--- config.mk ---
export PLATFORM = asap7
export DESIGN_NAME = quad_decoder
export DESIGN_NICKNAME = d
export VERILOG_FILES = /design/src/rtl/quad_decoder_pkg.sv /design/src/rtl/quad_decoder_glitch_filter.sv /design/src/rtl/quad_decoder.sv
export SDC_FILE = /design/constraint.sdc
export NUM_CORES = 1
export LEC_CHECK = 0
export ABC_CLOCK_PERIOD_IN_PS = 340
export BUFFER_PORTS_ARGS = -buffer_cell BUFx2_ASAP7_75t_R
export CELL_PAD_IN_SITES_DETAIL_PLACEMENT = 1
export CELL_PAD_IN_SITES_GLOBAL_PLACEMENT = 1
export CORE_ASPECT_RATIO = 1.1
export CORE_UTILIZATION = 48
export CORNER = TC
export CTS_BUF_LIST = BUFx8_ASAP7_75t_R
export DETAILED_ROUTE_END_ITERATION = 12
export PLACE_DENSITY_LB_ADDON = 0.1
export SYNTH_ARGS = -nofsm -noshare
export SYNTH_HDL_FRONTEND = slang
export SYNTH_HIERARCHICAL = 1
export SYNTH_MINIMUM_KEEP_SIZE = 0
export SYNTH_SLANG_ARGS = --single-unit
--- constraint.sdc ---
# times in ps, capacitances in fF
create_clock -name clk -period 340 [get_ports clk]
set_clock_uncertainty 20 [all_clocks]
set_input_delay 68 -clock clk [delete_from_list [all_inputs] [get_ports clk]]
set_output_delay 68 -clock clk [all_outputs]
set_load 2 [all_outputs]
--- src/rtl/quad_decoder_pkg.sv ---
// Shared types and helpers for the quadrature decoder.
// Latency: n/a (constants and pure functions only).
// Backpressure: none.
package quad_decoder_pkg;

    localparam logic DIR_FWD = 1'b1;
    localparam logic DIR_REV = 1'b0;

    localparam logic [1:0] GRAY_00 = 2'b00;
    localparam logic [1:0] GRAY_01 = 2'b01;
    localparam logic [1:0] GRAY_11 = 2'b11;
    localparam logic [1:0] GRAY_10 = 2'b10;

    typedef enum logic [1:0] {
        TR_NONE    = 2'd0,
        TR_FWD     = 2'd1,
        TR_REV     = 2'd2,
        TR_ILLEGAL = 2'd3
    } trans_t;

    // The counter only has to reach FILTER_LEN-1.
    function automatic int filt_cnt_width(input int filter_len);
        return (filter_len < 3) ? 1 : $clog2(filter_len);
    endfunction

    function automatic trans_t classify(input logic [1:0] old_p, input logic [1:0] new_p);
        logic [1:0] fwd_next;
        if (old_p == new_p)
            return TR_NONE;
        if ((old_p ^ new_p) == 2'b11)
            return TR_ILLEGAL;
        case (old_p)
            GRAY_00: fwd_next = GRAY_01;
            GRAY_01: fwd_next = GRAY_11;
            GRAY_11: fwd_next = GRAY_10;
            default: fwd_next = GRAY_00;
        endcase
        return (new_p == fwd_next) ? TR_FWD : TR_REV;
    endfunction

endpackage

--- src/rtl/quad_decoder_glitch_filter.sv ---
// Two-flop synchroniser plus stability filter for the A/B pair, with start-up priming.
// Latency: pair update FILTER_LEN+1 edges after a change reaches stage 1.
// Backpressure: none; upd is a one-cycle pulse carrying old/new pair.
module quad_glitch_filter
    import quad_decoder_pkg::*;
#(
    parameter int FILTER_LEN = 4
) (
    input  logic       clk,
    input  logic       rst,
    input  logic [1:0] din,
    output logic [1:0] pair,
    output logic [1:0] pair_old,
    output logic       upd
);

    localparam int CW = filt_cnt_width(FILTER_LEN);
    localparam logic [CW-1:0] CNT_LAST = CW'(FILTER_LEN - 1);

    logic [1:0]    sync1;
    logic [1:0]    sync2;
    logic [CW-1:0] cnt;
    logic          primed;

    always_ff @(posedge clk or posedge rst) begin
        if (rst) begin
            sync1    <= 2'b00;
            sync2    <= 2'b00;
            cnt      <= '0;
            primed   <= 1'b0;
            pair     <= 2'b00;
            pair_old <= 2'b00;
            upd      <= 1'b0;
        end else begin
            sync1 <= din;
            sync2 <= sync1;
            upd   <= 1'b0;
            if (!primed) begin
                // While priming, pair tracks the previous stage-2 value so a
                // stable run can be measured without reporting anything.
                pair <= sync2;
                if (sync2 == pair) begin
                    if (cnt == CNT_LAST) begin
                        primed <= 1'b1;
                        cnt    <= '0;
                    end else begin
                        cnt <= cnt + 1'b1;
                    end
                end else begin
                    cnt <= '0;
                end
            end else if (sync2 != pair) begin
                if (cnt == CNT_LAST) begin
                    pair     <= sync2;
                    pair_old <= pair;
                    upd      <= 1'b1;
                    cnt      <= '0;
                end else begin
                    cnt <= cnt + 1'b1;
                end
            end else begin
                cnt <= '0;
            end
        end
    end

endmodule

--- src/rtl/quad_decoder.sv ---
// Quadrature decoder: filtered A/B Gray decode into step pulses and a wrapping position count.
// Latency: step/count update FILTER_LEN+2 edges after a clean A/B change is sampled.
// Backpressure: none; step is a one-cycle pulse, err is sticky until err_clr.
module quad_decoder
    import quad_decoder_pkg::*;
#(
    parameter int DATA_WIDTH = 4,
    parameter int FILTER_LEN = 4
) (
    input  logic                  clk,
    input  logic                  rst,
    input  logic                  enc_a,
    input  logic                  enc_b,
    input  logic                  clear,
    input  logic                  err_clr,
    output logic                  step,
    output logic                  direction,
    output logic [DATA_WIDTH-1:0] count,
    output logic                  err
);

    logic [1:0] pair;
    logic [1:0] pair_old;
    logic       upd;
    trans_t     tr;

    quad_glitch_filter #(
        .FILTER_LEN(FILTER_LEN)
    ) u_filter (
        .clk      (clk),
        .rst      (rst),
        .din      ({enc_a, enc_b}),
        .pair     (pair),
        .pair_old (pair_old),
        .upd      (upd)
    );

    assign tr = upd ? classify(pair_old, pair) : TR_NONE;

    always_ff @(posedge clk or posedge rst) begin
        if (rst) begin
            step      <= 1'b0;
            direction <= DIR_REV;
            count     <= '0;
            err       <= 1'b0;
        end else begin
            step <= (tr == TR_FWD) || (tr == TR_REV);
            if (tr == TR_FWD)
                direction <= DIR_FWD;
            else if (tr == TR_REV)
                direction <= DIR_REV;
            // clear wins over a same-cycle step; the step is still reported.
            if (clear)
                count <= '0;
            else if (tr == TR_FWD)
                count <= count + 1'b1;
            else if (tr == TR_REV)
                count <= count - 1'b1;
            err <= (tr == TR_ILLEGAL) || (err && !err_clr);
        end
    end

endmodule

==> summary.txt, run 1 <==
Route
  – Drt pass-1 iters: 3
  – DRT antenna net count: 0
  – Via count: 930
  – DRT iter0 DRCs: 8
  – Routed wire length: 255 um
  – WL/cell: between 1 and 1.5 um
  – Vias per std cell: 5.20
  – DRC violations left: 0

Worst setup path
  – Worst Path Buf+Inv: 2
  – CP most frequent cell: INVx1
  – RR Endpoint: count[2]$_DFFE_PP0P_
  – Worst reg-to-reg path cell count: 8
  – CP Data Arrival Time: between 300 and 400 ps
  – Worst-path cell chain: INVx1 -> XNOR2x1 -> NAND3x2 -> FAx1 -> INVx1 -> AND3x1 -> OA211x2 -> AO21x1
  – Top delay family on crit path: simple AND/OR/NAND/NOR gates
  – Worst path depth: 8
  – Slowest CP cell: DFFASRHQNx1
  – Worst Setup End Kind: flop
  – CP Capture Point: count[2]$_DFFE_PP0P_
  – Crit path kind: flop to flop
  – RR Startpoint: u_filter/pair[1]$_DFFE_PP0P_
  – Slowest stage delay, CP: between 50 and 60 ps
  – CP max FO: 6
  – CP Launch Point: u_filter/pair[1]$_DFFE_PP0P_
  – Startpoint Class: flop
  – Critical path data required time: ~350 ps
  – R2r setup slk: 19 ps

Pwr
  – P_int: 0.138 mW
  – Clock power share: 23.8%
  – Static Leak: between 10 and 15 nW
  – Sequential power share: between 30% and 40%
  – Power per cell area: roughly 12000 nW/um^2
  – VDD IR max: roughly 0.0054 V
  – Combinational power share: ~43%
  – Sw Pwr: 0.0789 mW
  – Net Sw Frac: roughly 36%

Global routing
  – GR Util All Layers: 6.47%
  – Vias in the first global route: slightly above 1000
  – First-pass GRT wire length: around 460 um
  – M4 Usage GRT: about 2.1%
  – GR Util M3: 14.7%
  – M2 global-route usage: 12.0%
  – Grt ovf: 0
  – GRT Max-Usage Layer: M3
  – Largest net degree at the start of global routing: 13

Final layout
  – Layout fillers: around 230
  – Non-Filler Instances: approximately 180
  – Final core utilization: around three fifths
  – Commonest non-fill, non-tap cell in the layout: INVx1
  – Most frequent cells in the layout: INVx1, DFFASRHQNx1, TIEHIx1
  – Antenna Cells: 0
  – Final #Nets: 145
  – Share of layout cells above drive strength 1: 29.2%
  – Area delta synth->final: 23.0%

Clocking
  – Root Buffer Master: BUFx8
  – H-tree depth: 1
  – Worst skew pair latency: about 45 ps
  – Cts bufs inserted: 3
  – Worst-path clk slew: between 10 and 15 ps
  – Post-CTS Repair Setup Buffers: 0
  – Hold-fix buffers at CTS: 0
  – CTS tree: done
  – CTS max path bufs: 2
  – Sink Count: 19
  – Post-cts resize count: 0

STA
  – Final period util: between 90% and 100%
  – Slew Viols, Final: 0
  – Setup tns final: 0 ps
  – Max-slew headroom: 68.5%
  – Slew @ Worst Pin: 101 ps
  – Setup-failing EPs final: 0
  – RSZ-0062 raised after global routing: false
  – Tmin final: between 300 and 400 ps
  – Final hold vios: 0
  – Highest Clock Rate: between 3000 and 4000 MHz

Floorplan
  – Core area: around 30 sq um
  – Effective utilization at floorplan: 50.3%
  – Die Y: between 7 and 8 um
  – Row cnt: 21
  – Die Footprint: 58.3 sq um
  – # IOs: 13
  – Die W: 7.37 um

Place
  – DP HPWL: 217 um
  – Post-placement cell count: roughly 180
  – Final GP Congestion: ~0.51
  – Buffers on Ports: 12

Synth
  – Mapped Cells: about 100
  – Netlist cell types: 28
  – Sequential share of the synthesized area: 47.2%
  – #FFs+latches synth: 19
  – Ys Warns: 33
  – Mapped cell area: 15.3 sq um
  – Avg Synthesized Cell Area: approximately 0.15 sq um

Worst hold path
  – Hold path cells: 1
  – Min-delay worst type: input port to flop

Outcome
  – Outcome: finished clean

Job
  – Max-cap violations: 0
## worst min-delay path by stage
| stage | startpoint | endpoint | slack (ps) |
|---|---|---|---|
| 5_1_grt | enc_a | u_filter/sync1[1]$_DFF_PP0_ | 3 |
| 4_1_cts | enc_a | u_filter/sync1[1]$_DFF_PP0_ | 4 |
| 3_3_place_gp | u_filter/sync1[0]$_DFF_PP0_ | u_filter/sync2[0]$_DFF_PP0_ | 27 |
| 3_5_place_dp | u_filter/sync1[0]$_DFF_PP0_ | u_filter/sync2[0]$_DFF_PP0_ | 28 |
| 2_1_floorplan | u_filter/sync1[0]$_DFF_PP0_ | u_filter/sync2[0]$_DFF_PP0_ | 27 |
| 6_report | enc_b | u_filter/sync1[0]$_DFF_PP0_ | 4 |
## final cells by class
class	instances	area, sq um	area share (%)
Timing Repair Buffer	14	1.05	5.59
Multi-Input combinational cell	56	6.79	36.2
Sequential cell	19	7.20	38.4
Clock inverter	1	0.0437	0.233
Inverter	25	1.09	5.83
Tie cell	19	0.831	4.43
Clock buffer	3	0.525	2.80
Tap cell	42	1.22	6.53
## routing by layer
| metal | wire length [um] | up-vias |
|---|---|---|
| M6 | 0 | 0 |
| M3 | 145 | 34 |
| M4 | 15 | 10 |
| M7 | 0 | - |
| M1 | - | 369 |
| M2 | 84 | 517 |
| M5 | 10 | 0 |
## flip-flops by register name (all words and copies together) (netlist names)
name and flops:
u_filter/cnt 2, u_filter/primed 1, count 4, err 1, u_filter/sync2 2, u_filter/sync1 2, u_filter/upd 1, direction 1
u_filter/pair 2, u_filter/pair_old 2, step 1
## cells in the mapped netlist
cell type | instances | share of area, %
AO21x1 | 3 | 1.7
BUFx2 | 1 | 0.48
OR4x1 | 1 | 0.67
TIEHIx1 | 2 | 0.57
AOI21x1 | 2 | 1.5
AND3x1 | 5 | 2.9
DFFASRHQNx1 | 19 | 47
INVx1 | 25 | 7.2
OA21x2 | 2 | 1.3
OAI21x1 | 3 | 2.3
AND2x2 | 2 | 1.1
OR2x2 | 2 | 1.1
XOR2x1 | 2 | 2.3
AND2x4 | 1 | 0.96
AND4x1 | 1 | 0.67
AND3x2 | 2 | 1.3
XOR2x2 | 5 | 5.3
AOI211x1 | 1 | 1.1
XNOR2x2 | 3 | 3.2
OA211x2 | 5 | 3.8
AO32x1 | 1 | 0.76
XNOR2x1 | 1 | 1.1
NAND3x2 | 1 | 1.9
FAx1 | 1 | 1.3
AND5x1 | 1 | 0.76
OR3x1 | 5 | 2.9
NOR2x1 | 4 | 2.3
NOR3x1 | 2 | 2.1
## power by group through the flow
stage	sequential (mW)	clock, mW	combinational (mW)
after floorplan	0.0747	0	0.0772
after global placement	0.0738	0	0.0907
after detailed placement	0.0741	0	0.0925
after CTS	0.0730	0.0524	0.0927
after global routing	0.0739	0.0542	0.0967
final	0.0730	0.0515	0.0923
## per-stage QoR
| step | instance area [sq um] | power (mW) | hold slack (ps) | setup slack, ps |
|---|---|---|---|---|
| CTS | 18.8 | 0.218 | 4.16 | 18.8 |
| floorplan | 16.0 | 0.152 | 26.6 | 14.8 |
| global placement | 18.2 | 0.165 | 26.8 | 26.1 |
| detailed placement | 18.2 | 0.167 | 27.6 | 20.9 |
| finish | 18.8 | 0.217 | 3.96 | 19.3 |
| global route | 18.8 | 0.225 | 3.44 | 9.42 |
## logic make-up after synthesis
family / share of synthesized area [%]
flops: 47.2
buf+inv: 7.65
xor+xnor: 11.9
simple gates: 18.7
fa+ha+maj: 1.34
other cells: 0.574
compound gates: 12.6
Power figures use the tool's default switching activity.
==> run 2: changes to the inputs <==
--- a/config.mk
+++ b/config.mk
@@ -10,13 +10,11 @@
 export CELL_PAD_IN_SITES_DETAIL_PLACEMENT = 1
 export CELL_PAD_IN_SITES_GLOBAL_PLACEMENT = 1
 export CORE_ASPECT_RATIO = 1.1
-export CORE_UTILIZATION = 48
+export CORE_UTILIZATION = 49
 export CORNER = TC
 export CTS_BUF_LIST = BUFx8_ASAP7_75t_R
 export DETAILED_ROUTE_END_ITERATION = 12
 export PLACE_DENSITY_LB_ADDON = 0.1
 export SYNTH_ARGS = -nofsm -noshare
 export SYNTH_HDL_FRONTEND = slang
-export SYNTH_HIERARCHICAL = 1
-export SYNTH_MINIMUM_KEEP_SIZE = 0
 export SYNTH_SLANG_ARGS = --single-unit
==> run 2 against run 1 <==
Global-route usage down 0.45 points; register-to-register slack improved by 14 ps; sequential share of layout area rose by 0.24 points; highest routed layer unchanged.
==> summary.txt, run 2 <==
Clocking
  – Sink Count: 19 (unchanged)
  – Hold-fix buffers at CTS: 0 (unchanged)
  – H-tree depth: 1 (unchanged)
  – Post-cts resize count: 0 (unchanged)
  – CTS max path bufs: 2 (unchanged)
  – Cts bufs inserted: 3 (unchanged)
  – CTS tree: done
  – Worst-path clk slew: 15 ps (about the same)
  – Worst skew pair latency: 44 ps (about the same)
  – Post-CTS Repair Setup Buffers: 0 (unchanged)
  – Root Buffer Master: BUFx8

Final layout
  – Final core utilization: 62.1% (+0.24 points)
  – Most flops, register: count
  – Most frequent cells in the layout: DFFASRHQNx1, TIEHIx1, INVx1
  – Area delta synth->final: 22.2%
  – Share of layout cells above drive strength 1: 30.3% (+1.1 points)
  – Antenna Cells: 0 (unchanged)
  – Final #Nets: 140 (-3.4%)
  – Largest register FFs: 4 (unchanged)

Global routing
  – Largest net degree at the start of global routing: 20 (+7)
  – GR Util All Layers: 6.02% (-0.45 points)
  – Grt ovf: 0 (unchanged)
  – First-pass GRT wire length: 427 um (-6.2%)
  – Vias in the first global route: 948 (-7.9%)

Worst setup path
  – Startpoint Class: flop
  – CP max FO: 4 (-2)
  – CP Data Arrival Time: 315 ps (-13 ps)
  – RR Startpoint: u_filter.pair_old[0]$_DFFE_PP0P_
  – Slowest CP cell: DFFASRHQNx1
  – CP Launch Point: u_filter.pair_old[0]$_DFFE_PP0P_
  – Critical path data required time: 349 ps (about the same)
  – Crit path kind: flop to flop
  – Worst reg-to-reg path cell count: 7 (-1)
  – Worst-path cell chain: XOR2x2 -> OR3x1 -> FAx1 -> INVx1 -> OR3x1 -> AOI211x1 -> AO21x1
  – RR Endpoint: count[2]$_DFFE_PP0P_
  – CP Capture Point: count[2]$_DFFE_PP0P_
  – Slowest stage delay, CP: 76 ps (+16 ps)
  – CP most frequent cell: OR3x1
  – R2r setup slk: 34 ps (+14 ps)
  – Worst Setup End Kind: flop

Route
  – Drt pass-1 iters: 2 (-1)
  – DRT M2 WL: 95 um (+13%)
  – DRT iter0 DRCs: 28 (+20)
  – DRC violations left: 0 (unchanged)
  – Vias per std cell: 5.31 (+2.2%)
  – WL/cell: 1.45 um (+1.7%)
  – Via count: 924 (-0.65%)
  – Wire length on M4: 21 um (+40%)
  – Routed wire length: 252 um (-1.2%)
  – Max layer used: M5
  – DRT antenna net count: 0 (unchanged)
  – M3 Wirelength: 130 um (-10%)

Pwr
  – VDD IR max: 0.00875 V (+61%)
  – Combinational power share: 49.6% (+7.0 points)
  – Sw Pwr: 0.106 mW (+35%)
  – P_int: 0.161 mW (+17%)
  – Design Power: 0.267 mW (+23%)
  – Static Leak: 12.4 nW (-2.0%)
  – Net Sw Frac: 39.8% (+3.3 points)
  – Clock power share: 19.6% (-4.2 points)
  – Power per cell area: 14300 nW/um^2 (+24%)
  – Sequential power share: 30.8% (-2.9 points)

Synth
  – Area contributors post-synth: DFFASRHQNx1, XOR2x2, OR3x1
  – Netlist cell types: 28 (unchanged)
  – Mapped cell area: 15.3 sq um (about the same)
  – Avg Synthesized Cell Area: 0.156 sq um (+5.2%)
  – Sequential share of the synthesized area: 47.2% (about the same)
  – Largest area contributor in the netlist: DFFASRHQNx1
  – Ys Warns: 1 (-97%)
  – List of most frequent post-synthesis cells: DFFASRHQNx1, INVx1, OR3x1, NOR2x1, XOR2x2
  – Ys flop type: DFFASRHQNx1
  – #FFs+latches synth: 19 (unchanged)
  – Post-synth ARST share: 100% (unchanged)
  – Dominant cell by count in the synthesized netlist: DFFASRHQNx1
  – Synth top area share: 47.2% (about the same)
  – Mapped Cells: 98 (-4.9%)

STA
  – Slew @ Worst Pin: 159 ps (+58.0 ps)
  – RSZ-0062 raised after global routing: false
  – Max-slew headroom: 50.3% (-18 points)
  – Setup-failing EPs final: 0 (unchanged)
  – Highest Clock Rate: 3260 MHz (+4.7%)
  – Final hold vios: 0 (unchanged)
  – Setup tns final: 0 ps (unchanged)
  – Slew Viols, Final: 0 (unchanged)
  – Tmin final: 306 ps (-14.4 ps)
  – Final period util: 90.1% (-4.2 points)

Outcome
  – Outcome: finished clean

Job
  – Max-cap violations: 0 (unchanged)

Floorplan
  – Die Footprint: 57.5 sq um (-1.4%)
  – Effective utilization at floorplan: 50.9% (+0.56 points)
  – Die W: 7.32 um (-0.72%)
  – Die Y: 7.85 um (-0.73%)
  – # IOs: 13 (unchanged)
  – Core area: 30.0 sq um (-1.0%)
  – Row cnt: 21 (unchanged)

Place
  – Final GP Congestion: 0.496 (-2.5%)
  – DP HPWL: 200 um (-8.0%)
  – Buffers on Ports: 12 (unchanged)

Worst hold path
  – Min-delay worst type: input port to flop
==> run 2: through the flow <==
step	setup slack (ps)	area [sq um]	instances	hold slack [ps]
final	33.7	18.6	174	4.30
after global placement	40.9	18.1	170	27.2
after detailed placement	34.4	18.1	170	28.6
after floorplan	28.2	16.1	116	26.6
after global routing	23.3	18.6	174	2.86
after CTS	33.1	18.6	174	4.57
==> run 2: critical path, delay by kind of cell, from the launching register on <==
| kind | cells | cell delay, ps |
|---|---|---|
| buffers and inverters | 1 | 13 |
| AOI/OAI and AO/OA | 2 | 34 |
| adders and majority gates | 1 | 32 |
| xor gates and xnor gates | 1 | 41 |
| and+or+nand+nor | 2 | 73 |
| DFF | 1 | 76 |
==> run 2: cell families after synthesis <==
logic type                 share of synthesized area, %
other                                             0.287
and+or+nand+nor                                    16.9
AOI/OAI and AO/OA                                  14.8
xor gates and xnor gates                           11.7
buffers and inverters                              7.74
DFF                                                47.2
adders and majority gates                          1.34
==> run 2: worst min path at each step <==
stage / endpoint / start / depth (start not counted)
2_1_floorplan: u_filter.sync2[0]$_DFF_PP0_ / u_filter.sync1[0]$_DFF_PP0_ / 1
3_3_place_gp: u_filter.sync2[0]$_DFF_PP0_ / u_filter.sync1[0]$_DFF_PP0_ / 1
3_5_place_dp: u_filter.sync2[0]$_DFF_PP0_ / u_filter.sync1[0]$_DFF_PP0_ / 1
4_1_cts: u_filter.sync1[0]$_DFF_PP0_ / enc_b / 1
5_1_grt: u_filter.sync1[1]$_DFF_PP0_ / enc_a / 1
6_report: u_filter.sync1[0]$_DFF_PP0_ / enc_b / 1
==> run 2: power by group through the flow <==
| stage | Sequential (mW) | Combinational, mW | Clock (mW) |
|---|---|---|---|
| 6_report | 0.0823 | 0.133 | 0.0524 |
| 5_1_grt | 0.0838 | 0.138 | 0.0549 |
| 4_1_cts | 0.0828 | 0.133 | 0.0528 |
| 3_5_place_dp | 0.0839 | 0.132 | 0 |
| 3_3_place_gp | 0.0829 | 0.130 | 0 |
| 2_1_floorplan | 0.0825 | 0.119 | 0 |
==> run 2: final cells by class <==
type,count,area (sq um)
Clock inverter,1,0.0583
Timing Repair Buffer,16,1.22
Tie cell,19,0.831
Tap cell,42,1.22
Fill cell,224,11.4
Clock buffer,3,0.525
Sequential cell,19,7.20
Multi-Input combinational cell,57,6.84
Inverter,17,0.744
==> run 2: layer usage <==
metal	track usage, %	up-vias
M2	12.8	518
M5	1.81	0
M4	2.71	9
M7	0	-
M3	12.3	40
M1	-	357
M6	0	0
==> run 3: changes to the inputs <==
--- a/config.mk
+++ b/config.mk
@@ -10,11 +10,12 @@
 export CELL_PAD_IN_SITES_DETAIL_PLACEMENT = 1
 export CELL_PAD_IN_SITES_GLOBAL_PLACEMENT = 1
 export CORE_ASPECT_RATIO = 1.1
-export CORE_UTILIZATION = 49
+export CORE_UTILIZATION = 47
 export CORNER = TC
 export CTS_BUF_LIST = BUFx8_ASAP7_75t_R
 export DETAILED_ROUTE_END_ITERATION = 12
 export PLACE_DENSITY_LB_ADDON = 0.1
+export SETUP_SLACK_MARGIN = 20.0
 export SYNTH_ARGS = -nofsm -noshare
 export SYNTH_HDL_FRONTEND = slang
 export SYNTH_SLANG_ARGS = --single-unit
==> run 3 against run 2 <==
First-iteration DRC count shrank 46%; critical path type unchanged; wire length shrank 4.8%; utilization shrank 1.2 points; worst setup slack lost 1.0 ps; global-route usage shrank 0.59 points; hold slack is essentially flat; non-clock buffer count is the same; power shrank 0.64%; via count is the same; sequential share of layout area is the same; critical endpoint unchanged.
==> summary.txt, run 3 (synthesis gave the netlist of run 2 again) <==
Place
  – Final GP Congestion: 0.488 (-1.6%)
  – Place WS: 33.2 ps (-1.15 ps)
  – Buffers on Ports: 12 (unchanged)
  – Placed instance area: 18.1 sq um (unchanged)
  – Post-placement cell count: 170 (unchanged)
  – DP HPWL: 194 um (-2.9%)

Final layout
  – Footprint of the multi-input gates: 6.84 sq um (unchanged)
  – Share of layout cells above drive strength 1: 30.3% (unchanged)
  – Most flops, register: count
  – Antenna Cells: 0 (unchanged)
  – Non-Filler Instances: 174 (unchanged)
  – Most frequent cells in the layout: DFFASRHQNx1, TIEHIx1, INVx1
  – Final #Nets: 140 (unchanged)
  – Finished layout cell area: 18.6 sq um (unchanged)
  – Final core utilization: 60.9% (-1.2 points)
  – Layout fillers: 221 (-1.3%)
  – Area delta synth->final: 22.2% (unchanged)
  – Largest register FFs: 4 (unchanged)
  – Register area: 7.20 sq um (unchanged)

Route
  – Vias per std cell: 5.31 (unchanged)
  – Routed wire length: 240 um (-4.8%)
  – DRT iter0 DRCs: 15 (-46%)
  – Via count: 924 (unchanged)
  – Wire length on M4: 15 um (-29%)
  – DRT M2 WL: 97 um (+2.1%)
  – DRT antenna net count: 0 (unchanged)
  – Drt pass-1 iters: 2 (unchanged)
  – DRC violations left: 0 (unchanged)
  – M3 Wirelength: 117 um (-10%)
  – WL/cell: 1.38 um (-4.8%)

Pwr
  – Sw Pwr: 0.105 mW (-1.6%)
  – Net Sw Frac: 39.4% (-0.38 points)
  – Static Leak: 12.4 nW (unchanged)
  – P_int: 0.161 mW (about the same)
  – Clock power share: 19.8% (+0.2 points)
  – Power per cell area: 14200 nW/um^2 (-0.64%)
  – Combinational power share: 49.2% (-0.4 points)
  – Design Power: 0.266 mW (-0.64%)
  – VDD IR max: 0.00791 V (-9.6%)
  – Sequential power share: 30.9% (about the same)

Floorplan
  – Core area: 30.6 sq um (+2.0%)
  – Die Footprint: 59.3 sq um (+3.1%)
  – Die Y: 7.98 um (+1.6%)
  – Row cnt: 21 (unchanged)
  – Effective utilization at floorplan: 49.9% (-1.0 points)
  – # IOs: 13 (unchanged)
  – Die W: 7.43 um (+1.5%)

Clocking
  – Post-CTS Repair Setup Buffers: 0 (unchanged)
  – Worst-path clk slew: 15 ps (about the same)
  – Post-cts resize count: 0 (unchanged)
  – Hold-fix buffers at CTS: 0 (unchanged)
  – Worst skew pair latency: 44 ps (about the same)
  – CTS tree: done
  – H-tree depth: 1 (unchanged)
  – CTS max path bufs: 2 (unchanged)
  – Cts bufs inserted: 3 (unchanged)
  – Sink Count: 19 (unchanged)
  – Root Buffer Master: BUFx8

Global routing
  – GR Util All Layers: 5.43% (-0.59 points)
  – Vias in the first global route: 968 (+2.1%)
  – Grt ovf: 0 (unchanged)
  – Largest net degree at the start of global routing: 20 (unchanged)
  – First-pass GRT wire length: 408 um (-4.4%)

STA
  – Slew Viols, Final: 0 (unchanged)
  – RSZ-0062 raised after global routing: false
  – Setup tns final: 0 ps (unchanged)
  – Slew @ Worst Pin: 156 ps (-2.83 ps)
  – Max-slew headroom: 51.2% (+0.88 points)
  – Highest Clock Rate: 3250 MHz (-0.32%)
  – Setup-failing EPs final: 0 (unchanged)
  – Hold_ws: 4.29 ps (-0.0100 ps)
  – Final setup margin: 32.7 ps (-0.995 ps)
  – Final period util: 90.4% (+0.29 points)
  – Final hold vios: 0 (unchanged)
  – Tmin final: 307 ps (+0.995 ps)

Worst hold path
  – Min-delay worst type: input port to flop

Job
  – Max-cap violations: 0 (unchanged)

Worst setup path
  – Worst Setup End Kind: flop
  – Startpoint Class: flop
  – Critical path data required time: 348 ps (about the same)
  – Crit path kind: flop to flop
  – CP max FO: 4 (unchanged)
  – CP Data Arrival Time: 316 ps (about the same)

Outcome
  – Outcome: finished clean
run 3: worst max-delay path, stage by stage (launching register included):
cell and delay [ps]:
DFFASRHQNx1 76, XOR2x2 41, OR3x1 41, FAx1 31
INVx1 13, OR3x1 32, AOI211x1 16, AO21x1 19
run 3: area by class of cell:
type	instances	area share [%]
inverters	17	3.99
tie cells	19	4.46
multi-input cells	57	36.7
repair buffers	16	6.57
clock inverters	1	0.313
flip-flops and latches	19	38.6
clock buffers	3	2.81
well taps	42	6.57
run 3: layer usage:
metal,vias to the layer above,share of wire [%],GRT usage [%]
M1,357,-,-
M2,523,40,10.9
M3,35,49,11.3
M4,9,6.3,1.76
M5,0,3.8,2.74
M6,0,0,0
M7,-,0,0
run 3: final timing paths:
| check | start | to | slack [ps] | cells past startpoint |
|---|---|---|---|---|
| max | u_filter.pair_old[0]$_DFFE_PP0P_ | count[2]$_DFFE_PP0P_ | 33 | 7 |
| min | enc_a | u_filter.sync1[1]$_DFF_PP0_ | 4 | 1 |
| max reg2reg | u_filter.pair_old[0]$_DFFE_PP0P_ | count[2]$_DFFE_PP0P_ | 33 | 7 |
| min reg2reg | u_filter.sync1[0]$_DFF_PP0_ | u_filter.sync2[0]$_DFF_PP0_ | 28 | 1 |
| max in group asynchronous | rst | u_filter.pair[0]$_DFFE_PP0P_ | 234 | 2 |
| min in group asynchronous | rst | u_filter.pair_old[0]$_DFFE_PP0P_ | 39 | 2 |
run 3: power by group through the flow:
stage	Sequential (mW)	Clock, mW	Combinational (mW)
after floorplan	0.0825	0	0.119
after global placement	0.0829	0	0.130
after detailed placement	0.0837	0	0.132
after CTS	0.0825	0.0534	0.132
after global routing	0.0835	0.0553	0.136
final	0.0822	0.0527	0.131
